### config.mk
export PLATFORM = ihp-sg13g2
export DESIGN_NAME = sm_dm_arbiter_flat
export DESIGN_NICKNAME = d
export VERILOG_FILES = /design/src/rtl/sm_dm_arbiter_if.sv /design/src/rtl/sm_dm_arbiter.sv /design/src/flat_wrapper.sv
export SDC_FILE = /design/constraint.sdc
export NUM_CORES = 1
export LEC_CHECK = 0
export BUFFER_PORTS_ARGS = -buffer_cell sg13g2_buf_4
export CELL_PAD_IN_SITES_DETAIL_PLACEMENT = 0
export CELL_PAD_IN_SITES_GLOBAL_PLACEMENT = 1
export CORE_MARGIN = 18
export CORE_UTILIZATION = 36
export CTS_CLUSTER_DIAMETER = 50
export DETAILED_ROUTE_END_ITERATION = 8
export PLACE_DENSITY = 0.81
export SLEW_MARGIN = 20
export SYNTH_ARGS = -nofsm -noshare
export SYNTH_HDL_FRONTEND = slang
export SYNTH_SLANG_ARGS = --single-unit
### constraint.sdc
create_clock -name clk -period 2.9 [get_ports clk]
set_input_delay 0.145 -clock clk [delete_from_list [all_inputs] [get_ports clk]]
set_output_delay 0.145 -clock clk [all_outputs]
set_load 0.005 [all_outputs]
### src/rtl/sm_dm_arbiter_if.sv
// Bus bundles for the data-memory arbiter: a core-side port (with error flag)
// and a memory-side port. The master modport is the side that issues requests.
interface sm_dm_arbiter_if;
  logic        req;
  logic [31:0] addr;
  logic        we;
  logic [31:0] wdata;
  logic [31:0] rdata;
  logic        ack;
  logic        err;

  modport master (output req, addr, we, wdata, input rdata, ack, err);
  modport slave  (input req, addr, we, wdata, output rdata, ack, err);
endinterface

interface sm_dm_mem_if;
  logic        req;
  logic [31:0] addr;
  logic        we;
  logic [31:0] wdata;
  logic [31:0] rdata;
  logic        ack;

  modport master (output req, addr, we, wdata, input rdata, ack);
  modport slave  (input req, addr, we, wdata, output rdata, ack);
endinterface

### src/rtl/sm_dm_arbiter.sv
// Two-core round-robin arbiter onto one data-memory port, with registered
// slave-side signals, a one-cycle ack per access and a slave-response timeout.
module sm_dm_arbiter #(
  parameter int unsigned TIMEOUT  = 255,
  parameter logic [31:0] ERR_DATA = 32'hDEADBEEF
) (
  input  logic           clk,
  input  logic           rst,
  sm_dm_arbiter_if.slave m0,
  sm_dm_arbiter_if.slave m1,
  sm_dm_mem_if.master    s
);
  // IDLE: arbitrate | BUSY: s_req held, wait s_ack or timeout | RESP: ack winner
  typedef enum logic [1:0] {IDLE, BUSY, RESP} state_t;

  localparam bit          TO_EN   = (TIMEOUT != 0);
  localparam logic [15:0] TO_LAST = TO_EN ? 16'(TIMEOUT - 1) : 16'd0;

  state_t      state_q;
  logic        gnt_id_q;
  logic        last_grant_q;
  logic [15:0] cnt_q;
  logic        s_req_q;
  logic        s_we_q;
  logic [31:0] s_addr_q;
  logic [31:0] s_wdata_q;
  logic        m0_ack_q;
  logic        m1_ack_q;
  logic        m0_err_q;
  logic        m1_err_q;
  logic [31:0] m0_rdata_q;
  logic [31:0] m1_rdata_q;

  logic        gnt_valid_d;
  logic        gnt_id_d;
  logic        done_d;
  logic        err_d;
  logic [31:0] resp_d;

  always_comb begin
    gnt_valid_d = m0.req | m1.req;
    if (m0.req && m1.req) gnt_id_d = ~last_grant_q;
    else                  gnt_id_d = m1.req;

    // s_ack takes precedence over a timeout landing in the same cycle
    done_d = 1'b0;
    err_d  = 1'b0;
    resp_d = '0;
    if (s.ack) begin
      done_d = 1'b1;
      resp_d = s_we_q ? 32'd0 : s.rdata;
    end else if (TO_EN && (cnt_q == TO_LAST)) begin
      done_d = 1'b1;
      err_d  = 1'b1;
      resp_d = ERR_DATA;
    end
  end

  always_ff @(posedge clk or posedge rst) begin
    if (rst) begin
      state_q      <= IDLE;
      gnt_id_q     <= 1'b0;
      last_grant_q <= 1'b1;
      cnt_q        <= '0;
      s_req_q      <= 1'b0;
      s_we_q       <= 1'b0;
      s_addr_q     <= '0;
      s_wdata_q    <= '0;
      m0_ack_q     <= 1'b0;
      m1_ack_q     <= 1'b0;
      m0_err_q     <= 1'b0;
      m1_err_q     <= 1'b0;
      m0_rdata_q   <= '0;
      m1_rdata_q   <= '0;
    end else begin
      m0_ack_q <= 1'b0;
      m1_ack_q <= 1'b0;
      case (state_q)
        IDLE: begin
          if (gnt_valid_d) begin
            gnt_id_q  <= gnt_id_d;
            s_addr_q  <= gnt_id_d ? m1.addr  : m0.addr;
            s_we_q    <= gnt_id_d ? m1.we    : m0.we;
            s_wdata_q <= gnt_id_d ? m1.wdata : m0.wdata;
            cnt_q     <= '0;
            s_req_q   <= 1'b1;
            state_q   <= BUSY;
          end
        end
        BUSY: begin
          if (done_d) begin
            s_req_q <= 1'b0;
            state_q <= RESP;
            if (gnt_id_q) begin
              m1_ack_q   <= 1'b1;
              m1_rdata_q <= resp_d;
              m1_err_q   <= err_d;
            end else begin
              m0_ack_q   <= 1'b1;
              m0_rdata_q <= resp_d;
              m0_err_q   <= err_d;
            end
          end else if (cnt_q != 16'hFFFF) begin
            cnt_q <= cnt_q + 16'd1;
          end
        end
        RESP: begin
          last_grant_q <= gnt_id_q;
          state_q      <= IDLE;
        end
        default: state_q <= IDLE;
      endcase
    end
  end

  assign s.req     = s_req_q;
  assign s.addr    = s_addr_q;
  assign s.we      = s_we_q;
  assign s.wdata   = s_wdata_q;
  assign m0.ack    = m0_ack_q;
  assign m0.rdata  = m0_rdata_q;
  assign m0.err    = m0_err_q;
  assign m1.ack    = m1_ack_q;
  assign m1.rdata  = m1_rdata_q;
  assign m1.err    = m1_err_q;
endmodule

### src/flat_wrapper.sv
// flat-port wrapper written by rule: the top's interface ports become plain ports
module sm_dm_arbiter_flat 
#(
  parameter int unsigned TIMEOUT  = 255,
  parameter logic [31:0] ERR_DATA = 32'hDEADBEEF
)
  (clk, rst, m0_req, m0_addr, m0_we, m0_wdata, m0_rdata, m0_ack, m0_err, m1_req, m1_addr, m1_we, m1_wdata, m1_rdata, m1_ack, m1_err, s_req, s_addr, s_we, s_wdata, s_rdata, s_ack);
  sm_dm_arbiter_if m0_i ();
  sm_dm_arbiter_if m1_i ();
  sm_dm_mem_if s_i ();
  input  logic clk;
  input  logic rst;
  input wire logic [$bits(m0_i.req)-1:0] m0_req;
  input wire logic [$bits(m0_i.addr)-1:0] m0_addr;
  input wire logic [$bits(m0_i.we)-1:0] m0_we;
  input wire logic [$bits(m0_i.wdata)-1:0] m0_wdata;
  output wire logic [$bits(m0_i.rdata)-1:0] m0_rdata;
  output wire logic [$bits(m0_i.ack)-1:0] m0_ack;
  output wire logic [$bits(m0_i.err)-1:0] m0_err;
  input wire logic [$bits(m1_i.req)-1:0] m1_req;
  input wire logic [$bits(m1_i.addr)-1:0] m1_addr;
  input wire logic [$bits(m1_i.we)-1:0] m1_we;
  input wire logic [$bits(m1_i.wdata)-1:0] m1_wdata;
  output wire logic [$bits(m1_i.rdata)-1:0] m1_rdata;
  output wire logic [$bits(m1_i.ack)-1:0] m1_ack;
  output wire logic [$bits(m1_i.err)-1:0] m1_err;
  output wire logic [$bits(s_i.req)-1:0] s_req;
  output wire logic [$bits(s_i.addr)-1:0] s_addr;
  output wire logic [$bits(s_i.we)-1:0] s_we;
  output wire logic [$bits(s_i.wdata)-1:0] s_wdata;
  input wire logic [$bits(s_i.rdata)-1:0] s_rdata;
  input wire logic [$bits(s_i.ack)-1:0] s_ack;
  assign m0_i.req = m0_req;
  assign m0_i.addr = m0_addr;
  assign m0_i.we = m0_we;
  assign m0_i.wdata = m0_wdata;
  assign m0_rdata = m0_i.rdata;
  assign m0_ack = m0_i.ack;
  assign m0_err = m0_i.err;
  assign m1_i.req = m1_req;
  assign m1_i.addr = m1_addr;
  assign m1_i.we = m1_we;
  assign m1_i.wdata = m1_wdata;
  assign m1_rdata = m1_i.rdata;
  assign m1_ack = m1_i.ack;
  assign m1_err = m1_i.err;
  assign s_req = s_i.req;
  assign s_addr = s_i.addr;
  assign s_we = s_i.we;
  assign s_wdata = s_i.wdata;
  assign s_i.rdata = s_rdata;
  assign s_i.ack = s_ack;
  sm_dm_arbiter #(.TIMEOUT(TIMEOUT), .ERR_DATA(ERR_DATA)) u_core (.clk(clk), .rst(rst), .m0(m0_i), .m1(m1_i), .s(s_i));
endmodule
==> summary.txt, run 1 <==
Setup path
  • Crit-path max FO: 8
  • Required time worst endpoint: 3.14 ns
  • Crit path DAT: 2.33 ns
  • Worst Path Class, Setup: reg2reg
  • Reg-to-reg startpoint: u_core.cnt_q[3]
  • R2R Path End: u_core.m1.rdata[19]
  • Worst Setup SP: u_core.cnt_q[3]
  • Worst r2r path cells: 7
  • Worst setup EP type: register
  • Crit start category: register
  • Crit path to: u_core.m1.rdata[19]
  • Reg-to-reg slack, setup: 0.82 ns

GRT
  • Initial antenna violation count: 0
  • Largest net degree at the start of global routing: 17
  • First-pass GRT wire length: 50700 um
  • Vias in the first global route: 6761
  • GR Overflow Total: 0
  • Tot GR Track Use: roughly 8.6%

Place
  • Post-DP Area: between 15000 and 20000 um^2
  • Buffers on Ports: 300
  • Placed cell count: roughly 1000
  • Dpl hpwl: 27300 um
  • GP Congestion: just under 0.5

Die
  • Die height: between 200 and 250 um
  • CORE AREA: between 30000 and 40000 um^2
  • Tapcells: 0
  • Initial core utilization: 36.5%
  • I/O pin cnt: approximately 300
  • Die width: about 230 um
  • Num rows: 50
  • DIE AREA: 51700 um^2

Timing
  • Final slew viol count: 0
  • Headroom to the max-slew limit: roughly 85%
  • Max-fanout violation count: 1
  • Fin Setup TNS: 0 ns
  • Fmax: 480 MHz
  • Min Clock Period, post-route: 2.08 ns
  • Final setup vio count: 0
  • RSZ-0062 raised after global routing: false
  • Period utilisation layout: between 70% and 80%
  • Clock Skew: 0.0120 ns
  • Slew @ Worst Pin: 0.387 ns
  • WHS: approximately 0.014 ns
  • Final hold violation count: 0

Synthesis
  • Yosys cell types: 29
  • Synth Warn #: 1
  • Synthesized cell area: 13200 um^2
  • Syn_nets: 850
  • #FFs+latches synth: 154
  • Post-synthesis sequential area ratio: a little under three fifths
  • Gate Count Post-Synth: 683
  • Ys flop type: dfrbpq_1
  • Syn Area/Cell: 19.3 um^2

Clock tree
  • Number of buffers created by CTS: between 40 and 50
  • Root buf cell: buf_8
  • CTS tree: done
  • Clock latency on the worst-skew pair: 0.37 ns
  • Post-CTS Setup Inserts: 0
  • CTS clk-pin slew, worst paths: about 0.03 ns
  • Clock Tree Buf Depth: 3
  • # clock sinks: between 150 and 200
  • H-tree depth: 5

Power and ir drop
  • Switching pwr: 2.11 mW
  • Final Total Pwr: about 9.2 mW
  • PwrDens: ~470 nW/um^2
  • Pint: 7.10 mW
  • Clock network fraction of total power: 25.8%
  • Leakage power: between 1000 and 1500 nW
  • Worst VDD drop: 5.20 mV
  • Logic pwr share: 26.5%
  • Net Sw Frac: 22.9%
  • Flop pwr share: 47.7%

Drt
  • Routed Antenna Nets: 0
  • # DRC: 0
  • Detailed Routing Iterations Pass 1: 4
  • Mean routed wirelength per cell: 30.6 um
  • Starting DRT DRC Count: 252
  • DR vias/cell: 5.75
  • Drt total wl: between 30000 and 40000 um
  • Via count: 6395

Layout
  • Fin nets: 1275
  • N_diodes: 0
  • Share of cells above drive strength 1: between 30% and 40%
  • Fillers: 1893
  • Non-Filler Instances: 1112
  • Area growth syn-to-layout: 49.0%
  • Layout Cell Area excl Fill: 19600 um^2

Status
  • Outcome: finished, violations left
  • Failing checks: fanout limit

Run
  • Maxcap violations: 0

Hold path
  • Hold crit path type: in2reg
==> Yosys cell counts (7+ instances only) <==
master	instances	area (um^2)
nand2b_1	7	63.5
nand2_1	11	79.8
a21o_1	24	305
a22oi_1	9	97.6
dfrbpq_1	154	7540
o21ai_1	14	127
a21oi_1	145	1320
nor2_1	75	544
buf_1	37	269
and2_1	75	680
inv_1	19	103
mux2_1	67	1220
==> layer usage <==
metal / global-route usage (%) / wire [um]
Metal2: 23.8 / 20400
Metal3: 11.9 / 13100
Metal4: 0.0424 / 519
Metal5: 0 / 0
==> layout by cell type (no fill, tap or decap), drive strengths merged <==
cell type	instances
a21o	25
a21oi	151
a221oi	1
a22oi	9
and2	75
and3	2
and4	1
buf	437
dfrbpq	154
dlygate4sd3	37
inv	25
mux2	67
nand2	11
nand2b	7
nand3	5
nand4	4
nor2	75
nor2b	2
nor3	4
nor4	4
o21ai	14
or2	1
or4	1
==> registers in the layout (all words and copies together) (netlist names), 2 cells and up <==
name	cells
u_core.m1.rdata	32
u_core.state_q	2
u_core.s.addr	32
u_core.m0.rdata	32
u_core.cnt_q	16
u_core.s.wdata	32
==> worst min path at each step <==
stage,slack [ns],startpoint,to,cells past startpoint
after global placement,0.28,u_core.cnt_q[5],u_core.cnt_q[5],2
after CTS,0.00008,m0_wdata[31],u_core.s.wdata[31],3
final,0.01,m0_wdata[16],u_core.s.wdata[16],3
after global routing,0.001,m0_wdata[19],u_core.s.wdata[19],3
after detailed placement,0.29,u_core.cnt_q[5],u_core.cnt_q[5],2
after floorplan,0.26,u_core.cnt_q[5],u_core.cnt_q[5],2
==> power groups by stage <==
stage / Combinational, mW / Sequential [mW] / Clock (mW)
finish: 2.44 / 4.40 / 2.37
global route: 2.66 / 4.47 / 2.50
CTS: 2.47 / 4.41 / 2.39
detailed placement: 2.43 / 4.42 / 0
global placement: 2.40 / 4.41 / 0
floorplan: 1.06 / 4.34 / 0
==> what timing repair did <==
| item | CTS | global route |
|---|---|---|
| endpoints found under the hold margin | 37 | 0 |
| hold buffers | 37 | 0 |
| gates resized for setup | 0 | 0 |
==> metrics by stage <==
step                      util [%]  worst slack, ns
final                         54.4            0.819
after global placement        48.5            0.880
after floorplan                  -             1.21
after detailed placement      48.5            0.818
after CTS                     54.4            0.823
after global routing          54.4            0.640
==> worst max-delay path: stages, from the launching register on <==
cell and delay, ns:
dfrbpq_1 0.20, nand4_1 0.36, nor4_2 0.31, a21oi_2 0.15, nor3_2 0.26, buf_2 0.22, buf_1 0.24, mux2_1 0.21
==> layout make-up <==
class / count / area [um^2] / area share [%]
Sequential cell: 154 / 7540 / 38.4
Timing Repair Buffer: 425 / 5610 / 28.6
Multi-Input combinational cell: 459 / 4840 / 24.7
Clock buffer: 49 / 1500 / 7.66
Inverter: 19 / 105 / 0.536
Clock inverter: 6 / 32.7 / 0.166
==> cell families after synthesis <==
group / after synthesis / synth area share, %
buffers and inverters: 70 / 6.04
muxes: 67 / 9.22
and+or+nand+nor: 192 / 12.6
AOI/OAI and AO/OA: 200 / 14.9
DFF: 154 / 57.2
(Power assumes the default switching activity.)
==> run 2, diff against run 1 <==
--- a/config.mk
+++ b/config.mk
@@ -9,10 +9,10 @@
 export CELL_PAD_IN_SITES_DETAIL_PLACEMENT = 0
 export CELL_PAD_IN_SITES_GLOBAL_PLACEMENT = 1
 export CORE_MARGIN = 18
-export CORE_UTILIZATION = 36
+export CORE_UTILIZATION = 40
 export CTS_CLUSTER_DIAMETER = 50
 export DETAILED_ROUTE_END_ITERATION = 8
-export PLACE_DENSITY = 0.81
+export PLACE_DENSITY = 0.86
 export SLEW_MARGIN = 20
 export SYNTH_ARGS = -nofsm -noshare
 export SYNTH_HDL_FRONTEND = slang
==> constraint.sdc (replaced) <==
create_clock -name clk -period 2.1 [get_ports clk]
set_input_delay 0.105 -clock clk [delete_from_list [all_inputs] [get_ports clk]]
set_output_delay 0.105 -clock clk [all_outputs]
set_load 0.005 [all_outputs]
==> run 2 against run 1 <==
The run still ends with fanout limit unresolved. Count of clock-buffer cells in the layout unchanged. Register-to-register slack worse by 0.38 ns. Worst setup slack lost 0.38 ns. Maximum frequency rose by 25%. Clock power rose by 37%. First-iteration DRC count is 45% higher. Utilization grew 10 points. Via count is 5.6% higher. Die area fell by 8.5%. Clock skew is 0.0037 ns lower. Design area is 5.4% higher. Sequential share of layout area is 2.0 points lower. Largest cell class unchanged.
==> summary.txt, run 2 (synthesis gave the netlist of run 1 again) <==
Status
  • Outcome: finished, violations left (unchanged)
  • Failing checks: fanout limit (unchanged)

Layout
  • Commonest non-fill, non-tap cell in the layout: buf_4 (unchanged)
  • N_diodes: 0 (unchanged)
  • Share of cells above drive strength 1: 31.4% (was 33.1%)
  • Sequential Area: 7540 um^2 (unchanged)
  • Fin nets: 1345 (was 1275)
  • Area taken by multi-input logic gates: 4840 um^2 (unchanged)
  • Area growth syn-to-layout: 57.1% (was 49.0%)
  • Final core occ: 64.4% (was 54.4%)
  • Highest-count cells in the layout ignoring fill and taps: buf_4, dfrbpq_1, a21oi_1, dlygate4sd3_1, buf_1 (was buf_4, dfrbpq_1, a21oi_1, buf_1)
  • Fillers: 1488 (was 1893)

Power and ir drop
  • Switching pwr: 2.93 mW (was 2.11 mW)
  • PwrDens: 623 nW/um^2 (was 469 nW/um^2)
  • Clock network fraction of total power: 25.1% (was 25.8%)
  • Logic pwr share: 27.8% (was 26.5%)
  • Leakage power: 934 nW (was 1220 nW)
  • Flop pwr share: 47.0% (was 47.7%)
  • Final Total Pwr: 12.9 mW (was 9.21 mW)
  • Net Sw Frac: 22.7% (was 22.9%)
  • Pint: 9.98 mW (was 7.10 mW)
  • Worst VDD drop: 11.3 mV (was 5.20 mV)

GRT
  • GR Overflow Total: 0 (unchanged)
  • Largest net degree at the start of global routing: 17 (unchanged)
  • Vias in the first global route: 6818 (was 6761)
  • Initial antenna violation count: 0 (unchanged)
  • First-pass GRT wire length: 52500 um (was 50700 um)
  • Tot GR Track Use: 9.77% (was 8.61%)

Setup path
  • Reg-to-reg startpoint: u_core.cnt_q[9] (was u_core.cnt_q[3])
  • Crit-path max FO: 8 (unchanged)
  • Worst Setup SP: u_core.cnt_q[9] (was u_core.cnt_q[3])
  • Worst Path Class, Setup: reg2reg (unchanged)
  • Crit path DAT: 1.91 ns (was 2.33 ns)
  • Reg-to-reg slack, setup: 0.44 ns (was 0.82 ns)
  • Required time worst endpoint: 2.34 ns (was 3.14 ns)
  • Worst setup EP type: register (unchanged)
  • Crit start category: register (unchanged)

Timing
  • Final setup vio count: 0 (unchanged)
  • Slew @ Worst Pin: 0.409 ns (was 0.387 ns)
  • Setup ws final: 0.436 ns (was 0.819 ns)
  • Max-fanout violation count: 1 (unchanged)
  • Period utilisation layout: 79.2% (was 71.8%)
  • Fmax: 601 MHz (was 480 MHz)
  • Fin Setup TNS: 0 ns (unchanged)
  • Final slew viol count: 0 (unchanged)
  • Final hold violation count: 0 (unchanged)
  • Headroom to the max-slew limit: 83.7% (was 84.6%)
  • Min Clock Period, post-route: 1.66 ns (was 2.08 ns)
  • Clock Skew: 0.00830 ns (was 0.0120 ns)
  • RSZ-0062 raised after global routing: false (unchanged)

Clock tree
  • H-tree depth: 5 (unchanged)
  • Clock Tree Buf Depth: 3 (unchanged)
  • CTS clk-pin slew, worst paths: 0.03 ns (about the same)
  • # clock sinks: 154 (unchanged)
  • Root buf cell: buf_8 (unchanged)
  • Clock latency on the worst-skew pair: 0.37 ns (about the same)
  • Number of buffers created by CTS: 49 (unchanged)
  • # resized after CTS: 0 (unchanged)
  • CTS tree: done (unchanged)

Drt
  • Starting DRT DRC Count: 365 (was 252)
  • Mean routed wirelength per cell: 30.1 um (was 30.6 um)
  • Routed Antenna Nets: 0 (unchanged)
  • Drt total wl: 35500 um (was 34000 um)
  • Detailed Routing Iterations Pass 1: 4 (unchanged)
  • Via count: 6751 (was 6395)
  • # DRC: 0 (unchanged)
  • DR vias/cell: 5.71 (was 5.75)

Die
  • Die width: 218 um (was 227 um)
  • Tapcells: 0 (unchanged)
  • CORE AREA: 32100 um^2 (was 36100 um^2)
  • Initial core utilization: 41.0% (was 36.5%)
  • DIE AREA: 47300 um^2 (was 51700 um^2)
  • Num rows: 47 (was 50)
  • Die height: 218 um (was 227 um)
  • I/O pin cnt: 301 (unchanged)

Place
  • Buffers on Ports: 300 (unchanged)
  • GP Congestion: 0.569 (was 0.496)
  • Pre-CTS setup slack: 0.430 ns (was 0.818 ns)
  • Dpl hpwl: 27200 um (was 27300 um)

Hold path
  • Min-delay src: m0_addr[26] (was m0_wdata[16])
  • Hold crit path type: in2reg (unchanged)

Run
  • Maxcap violations: 0 (unchanged)
==> run 2: cell types whose count changed in the layout (fill, tap and decap cells not counted) <==
cell,change
buf_2,+1
buf_1,+7
buf_4,+2
dlygate4sd3_1,+60
==> run 2: cell type report <==
class / count / area share, %
flip-flops and latches: 154 / 36.4
clock buffers: 49 / 7.26
clock inverters: 6 / 0.158
inverters: 19 / 0.508
multi-input cells: 459 / 23.4
repair buffers: 495 / 32.2
==> run 2: worst paths after layout <==
kind | end | depth (start not counted)
setup / recovery | u_core.m1.rdata[15] | 6
hold / removal | u_core.s.addr[26] | 3
hold reg to reg | u_core.cnt_q[5] | 2
max in group asynchronous | u_core.s.addr[29] | 5
min in group asynchronous | u_core.m1.rdata[0] | 3
setup reg to reg | u_core.m1.rdata[15] | 6
==> run 2: power by group through the flow <==
stage | clock network, mW | logic [mW] | registers (mW)
final | 3.24 | 3.59 | 6.07
after global placement | 0 | 3.35 | 6.07
after floorplan | 0 | 1.46 | 6.00
after CTS | 3.27 | 3.61 | 6.08
after detailed placement | 0 | 3.39 | 6.10
after global routing | 3.41 | 3.90 | 6.16
==> run 2: per-layer routing <==
| layer | routed length [um] | track usage (%) | vias to the layer above | part of all wire (%) |
|---|---|---|---|---|
| Metal1 | - | - | 3464 | - |
| Metal2 | 21000 | 28.0 | 3120 | 59 |
| Metal4 | 1260 | 0.241 | 2 | 3.5 |
| Metal5 | 7 | 0 | - | 0.020 |
| Metal3 | 13200 | 12.7 | 165 | 37 |
==> run 2: per-stage QoR <==
stage,hold slack [ns],cells,area (um^2)
after detailed placement,0.287,1030,17600
after global routing,0.00442,1182,20700
after global placement,0.288,1030,17600
after CTS,0.00109,1180,20700
after floorplan,0.237,683,13200
final,0.00279,1182,20700
==> run 2: critical path: stages (launching register included) <==
cell	delay (ns)
dfrbpq_1	0.22
or4_1	0.21
nor4_2	0.21
a21oi_2	0.14
nor3_2	0.28
buf_1	0.28
mux2_1	0.21
==> run 2: repair_timing <==
item,CTS,global route
endpoints found under the hold margin,60,2
hold buffers,95,2
setup buffers,0,0
==> run 3, diff against run 2 <==
==> constraint.sdc (replaced) <==
create_clock -name clk -period 1.54 [get_ports clk]
set_input_delay 0.077 -clock clk [delete_from_list [all_inputs] [get_ports clk]]
set_output_delay 0.077 -clock clk [all_outputs]
set_load 0.005 [all_outputs]
==> run 3 against run 2 <==
The flow still finishes with violations (fanout limit). Worst hold slack gained 0.018 ns. Sequential power grew 36%. Design area is 4.6% higher. Cell count rose by 4.9%. Global-route usage is 0.53 points higher. Count of clock-buffer cells in the layout unchanged. Maximum frequency increased by 14%. Largest power group unchanged.
==> summary.txt, run 3 (synthesis gave the netlist of run 1 again) <==
GRT
  • Tot GR Track Use: 10.3% (was 9.77%)
  • Vias in the first global route: 7280 (was 6818)
  • First-pass GRT wire length: 55400 um (was 52500 um)
  • Largest net degree at the start of global routing: 17 (unchanged)
  • GR Overflow Total: 0 (unchanged)
  • Initial antenna violation count: 0 (unchanged)

Setup path
  • Crit start category: register (unchanged)
  • Crit path buf inv count: 3 (was 1)
  • Slowest cell on crit path: dlygate4sd3_1 (was nor3_2)
  • Crit path DAT: 1.68 ns (was 1.91 ns)
  • Worst Path Class, Setup: reg2reg (unchanged)
  • Worst setup EP type: register (unchanged)
  • Most used cell, CP: a21oi_1
  • Critical path's top delay family: buffers and inverters (was simple AND/OR/NAND/NOR gates)
  • Crit-path cells: nand2b_1 > nand2_1 > buf_2 > buf_1 > a21oi_1 > dlygate4sd3_1 > a21oi_1 (was or4_1 > nor4_2 > a21oi_2 > nor3_2 > buf_1 > mux2_1)
  • Required time worst endpoint: 1.76 ns (was 2.34 ns)
  • Crit-path max FO: 8 (unchanged)
  • Reg-to-reg slack, setup: 0.08 ns (was 0.44 ns)
  • R2R Path End: u_core.s.addr[21] (was u_core.m1.rdata[15])
  • Worst path max stage delay: 0.39 ns (was 0.28 ns)
  • Worst r2r path cells: 7 (was 6)
  • Reg-to-reg startpoint: u_core.last_grant_q (was u_core.cnt_q[9])

Drt
  • Highest Signal Layer: Metal5 (unchanged)
  • Drt total wl: 37300 um (was 35500 um)
  • Metal2 Wirelength: 22000 um (was 21000 um)
  • Metal3 wire len: 13900 um (was 13200 um)
  • Metal4 wire length: 1320 um (was 1260 um)
  • DR vias/cell: 5.66 (was 5.71)
  • Routed Antenna Nets: 0 (unchanged)
  • Via count: 7017 (was 6751)
  • Mean routed wirelength per cell: 30.0 um (was 30.1 um)
  • # DRC: 0 (unchanged)
  • Starting DRT DRC Count: 450 (was 365)
  • Detailed Routing Iterations Pass 1: 5 (was 4)

Layout
  • Non-Filler Instances: 1240 (was 1182)
  • Share of cells above drive strength 1: 31.6% (was 31.4%)
  • Area taken by multi-input logic gates: 4850 um^2 (was 4840 um^2)
  • Fin nets: 1403 (was 1345)
  • Area growth syn-to-layout: 64.3% (was 57.1%)
  • Sequential Area: 7540 um^2 (unchanged)
  • Fillers: 1391 (was 1488)
  • Highest-count cells in the layout ignoring fill and taps: buf_4, dfrbpq_1, a21oi_1, dlygate4sd3_1, buf_1 (unchanged)
  • Commonest non-fill, non-tap cell in the layout: buf_4 (unchanged)
  • N_diodes: 0 (unchanged)
  • Final core occ: 67.4% (was 64.4%)

Clock tree
  • # clock sinks: 154 (unchanged)
  • Root buf cell: buf_8 (unchanged)
  • CTS tree: done (unchanged)
  • H-tree depth: 5 (unchanged)
  • Clock latency on the worst-skew pair: 0.37 ns (about the same)
  • Clock Tree Buf Depth: 3 (unchanged)
  • CTS clk-pin slew, worst paths: 0.03 ns (about the same)
  • Number of buffers created by CTS: 49 (unchanged)

Place
  • Buffers on Ports: 300 (unchanged)
  • Dpl hpwl: 27500 um (was 27200 um)
  • Placed cell count: 1041 (was 1030)
  • GP Congestion: 0.581 (was 0.569)

Timing
  • Clock Skew: 0.00681 ns (was 0.00830 ns)
  • Final setup vio count: 0 (unchanged)
  • RSZ-0062 raised after global routing: true (was false)
  • Min Clock Period, post-route: 1.46 ns (was 1.66 ns)
  • Fmax: 685 MHz (was 601 MHz)
  • Period utilisation layout: 94.9% (was 79.2%)
  • Headroom to the max-slew limit: 87.4% (was 83.7%)
  • Max-fanout violation count: 1 (unchanged)
  • Final slew viol count: 0 (unchanged)
  • Fin Setup TNS: 0 ns (unchanged)
  • Final hold violation count: 0 (unchanged)
  • WHS: 0.0208 ns (was 0.00279 ns)
  • Slew @ Worst Pin: 0.315 ns (was 0.409 ns)

Run
  • Maxcap violations: 0 (unchanged)

Die
  • Die height: 218 um (unchanged)
  • Num rows: 47 (unchanged)
  • CORE AREA: 32100 um^2 (unchanged)
  • I/O pin cnt: 301 (unchanged)
  • Tapcells: 0 (unchanged)
  • DIE AREA: 47300 um^2 (unchanged)
  • Initial core utilization: 41.0% (unchanged)
  • Die width: 218 um (unchanged)

Power and ir drop
  • Clock network fraction of total power: 24.9% (was 25.1%)
  • Final Total Pwr: 17.9 mW (was 12.9 mW)
  • PwrDens: 826 nW/um^2 (was 623 nW/um^2)
  • Pint: 13.8 mW (was 9.98 mW)
  • Flop pwr share: 46.3% (was 47.0%)
  • Worst VDD drop: 15.5 mV (was 11.3 mV)
  • Net Sw Frac: 22.8% (was 22.7%)
  • Leakage power: 902 nW (was 934 nW)
  • Logic pwr share: 28.8% (was 27.8%)
  • Switching pwr: 4.08 mW (was 2.93 mW)

Hold path
  • Hold depth: 3 (unchanged)
  • Hold EP: u_core.m1.rdata[18] (was u_core.s.addr[26])
  • Min-delay src: s_rdata[18] (was m0_addr[26])
  • Hold crit path type: in2reg (unchanged)

Status
  • Failing checks: fanout limit (unchanged)
  • Outcome: finished, violations left (unchanged)
[run 3: cell types whose count changed in the layout (fill, tap and decap cells not counted)]
cell	change
dlygate4sd3_1	+45
buf_2	+10
buf_1	-5
buf_4	+4
buf_8	+4
a21oi_1	-1
a21oi_2	+1
and2_1	-1
and2_2	+1
and3_1	-1
and3_2	+1
inv_2	-1
inv_4	+1
[run 3: layout make-up]
type | instances | share of cell area [%]
Clock buffer | 49 | 6.94
Clock inverter | 6 | 0.151
Inverter | 19 | 0.503
Multi-Input combinational cell | 459 | 22.4
Sequential cell | 154 | 34.8
Timing Repair Buffer | 553 | 35.2
[run 3: power by group through the flow]
stage | sequential, mW | combinational (mW) | clock [mW]
global placement | 8.29 | 4.58 | 0
CTS | 8.28 | 5.09 | 4.48
global route | 8.42 | 5.59 | 4.68
detailed placement | 8.30 | 4.64 | 0
floorplan | 8.16 | 1.99 | 0
finish | 8.28 | 5.16 | 4.45
[run 3: per-layer routing]
metal	GRT usage (%)	vias up
Metal1	-	3580
Metal2	29.0	3273
Metal3	13.7	162
Metal4	0.380	2
Metal5	0	-
[run 3: timing repair]
item | CTS | global route
hold buffers | 136 | 6
gates resized for setup | 0 | 19
setup endpoints to repair | 0 | 79
endpoints found under the hold margin | 84 | 6
setup buffers | 0 | 2
[run 3: worst max path at each step]
| stage | to | slack [ns] | start | depth (start not counted) |
|---|---|---|---|---|
| finish | u_core.s.addr[21] | 0.08 | u_core.last_grant_q | 7 |
| CTS | u_core.s.addr[4] | 0.01 | u_core.last_grant_q | 8 |
| detailed placement | u_core.m1.rdata[6] | 0.07 | u_core.cnt_q[3] | 7 |
| global placement | u_core.m0.rdata[3] | 0.12 | u_core.cnt_q[3] | 7 |
| floorplan | u_core.m0.rdata[10] | 0.24 | u_core.cnt_q[3] | 8 |
| global route | u_core.s.addr[21] | -0.03 | u_core.last_grant_q | 7 |
[run 3: stage by stage]
stage          setup WS (ns)  area, um^2
2_1_floorplan          0.237       13200
3_3_place_gp           0.117       17700
3_5_place_dp          0.0709       17700
4_1_cts              0.00990       21500
5_1_grt              -0.0266       21700
6_report              0.0792       21700
[run 3: worst reg2reg max path, stage delays in order, from the launching register on]
cell and delay, ns:
dfrbpq_1 0.18, nand2b_1 0.10, nand2_1 0.10, buf_2 0.17
buf_1 0.17, a21oi_1 0.09, dlygate4sd3_1 0.39, a21oi_1 0.13
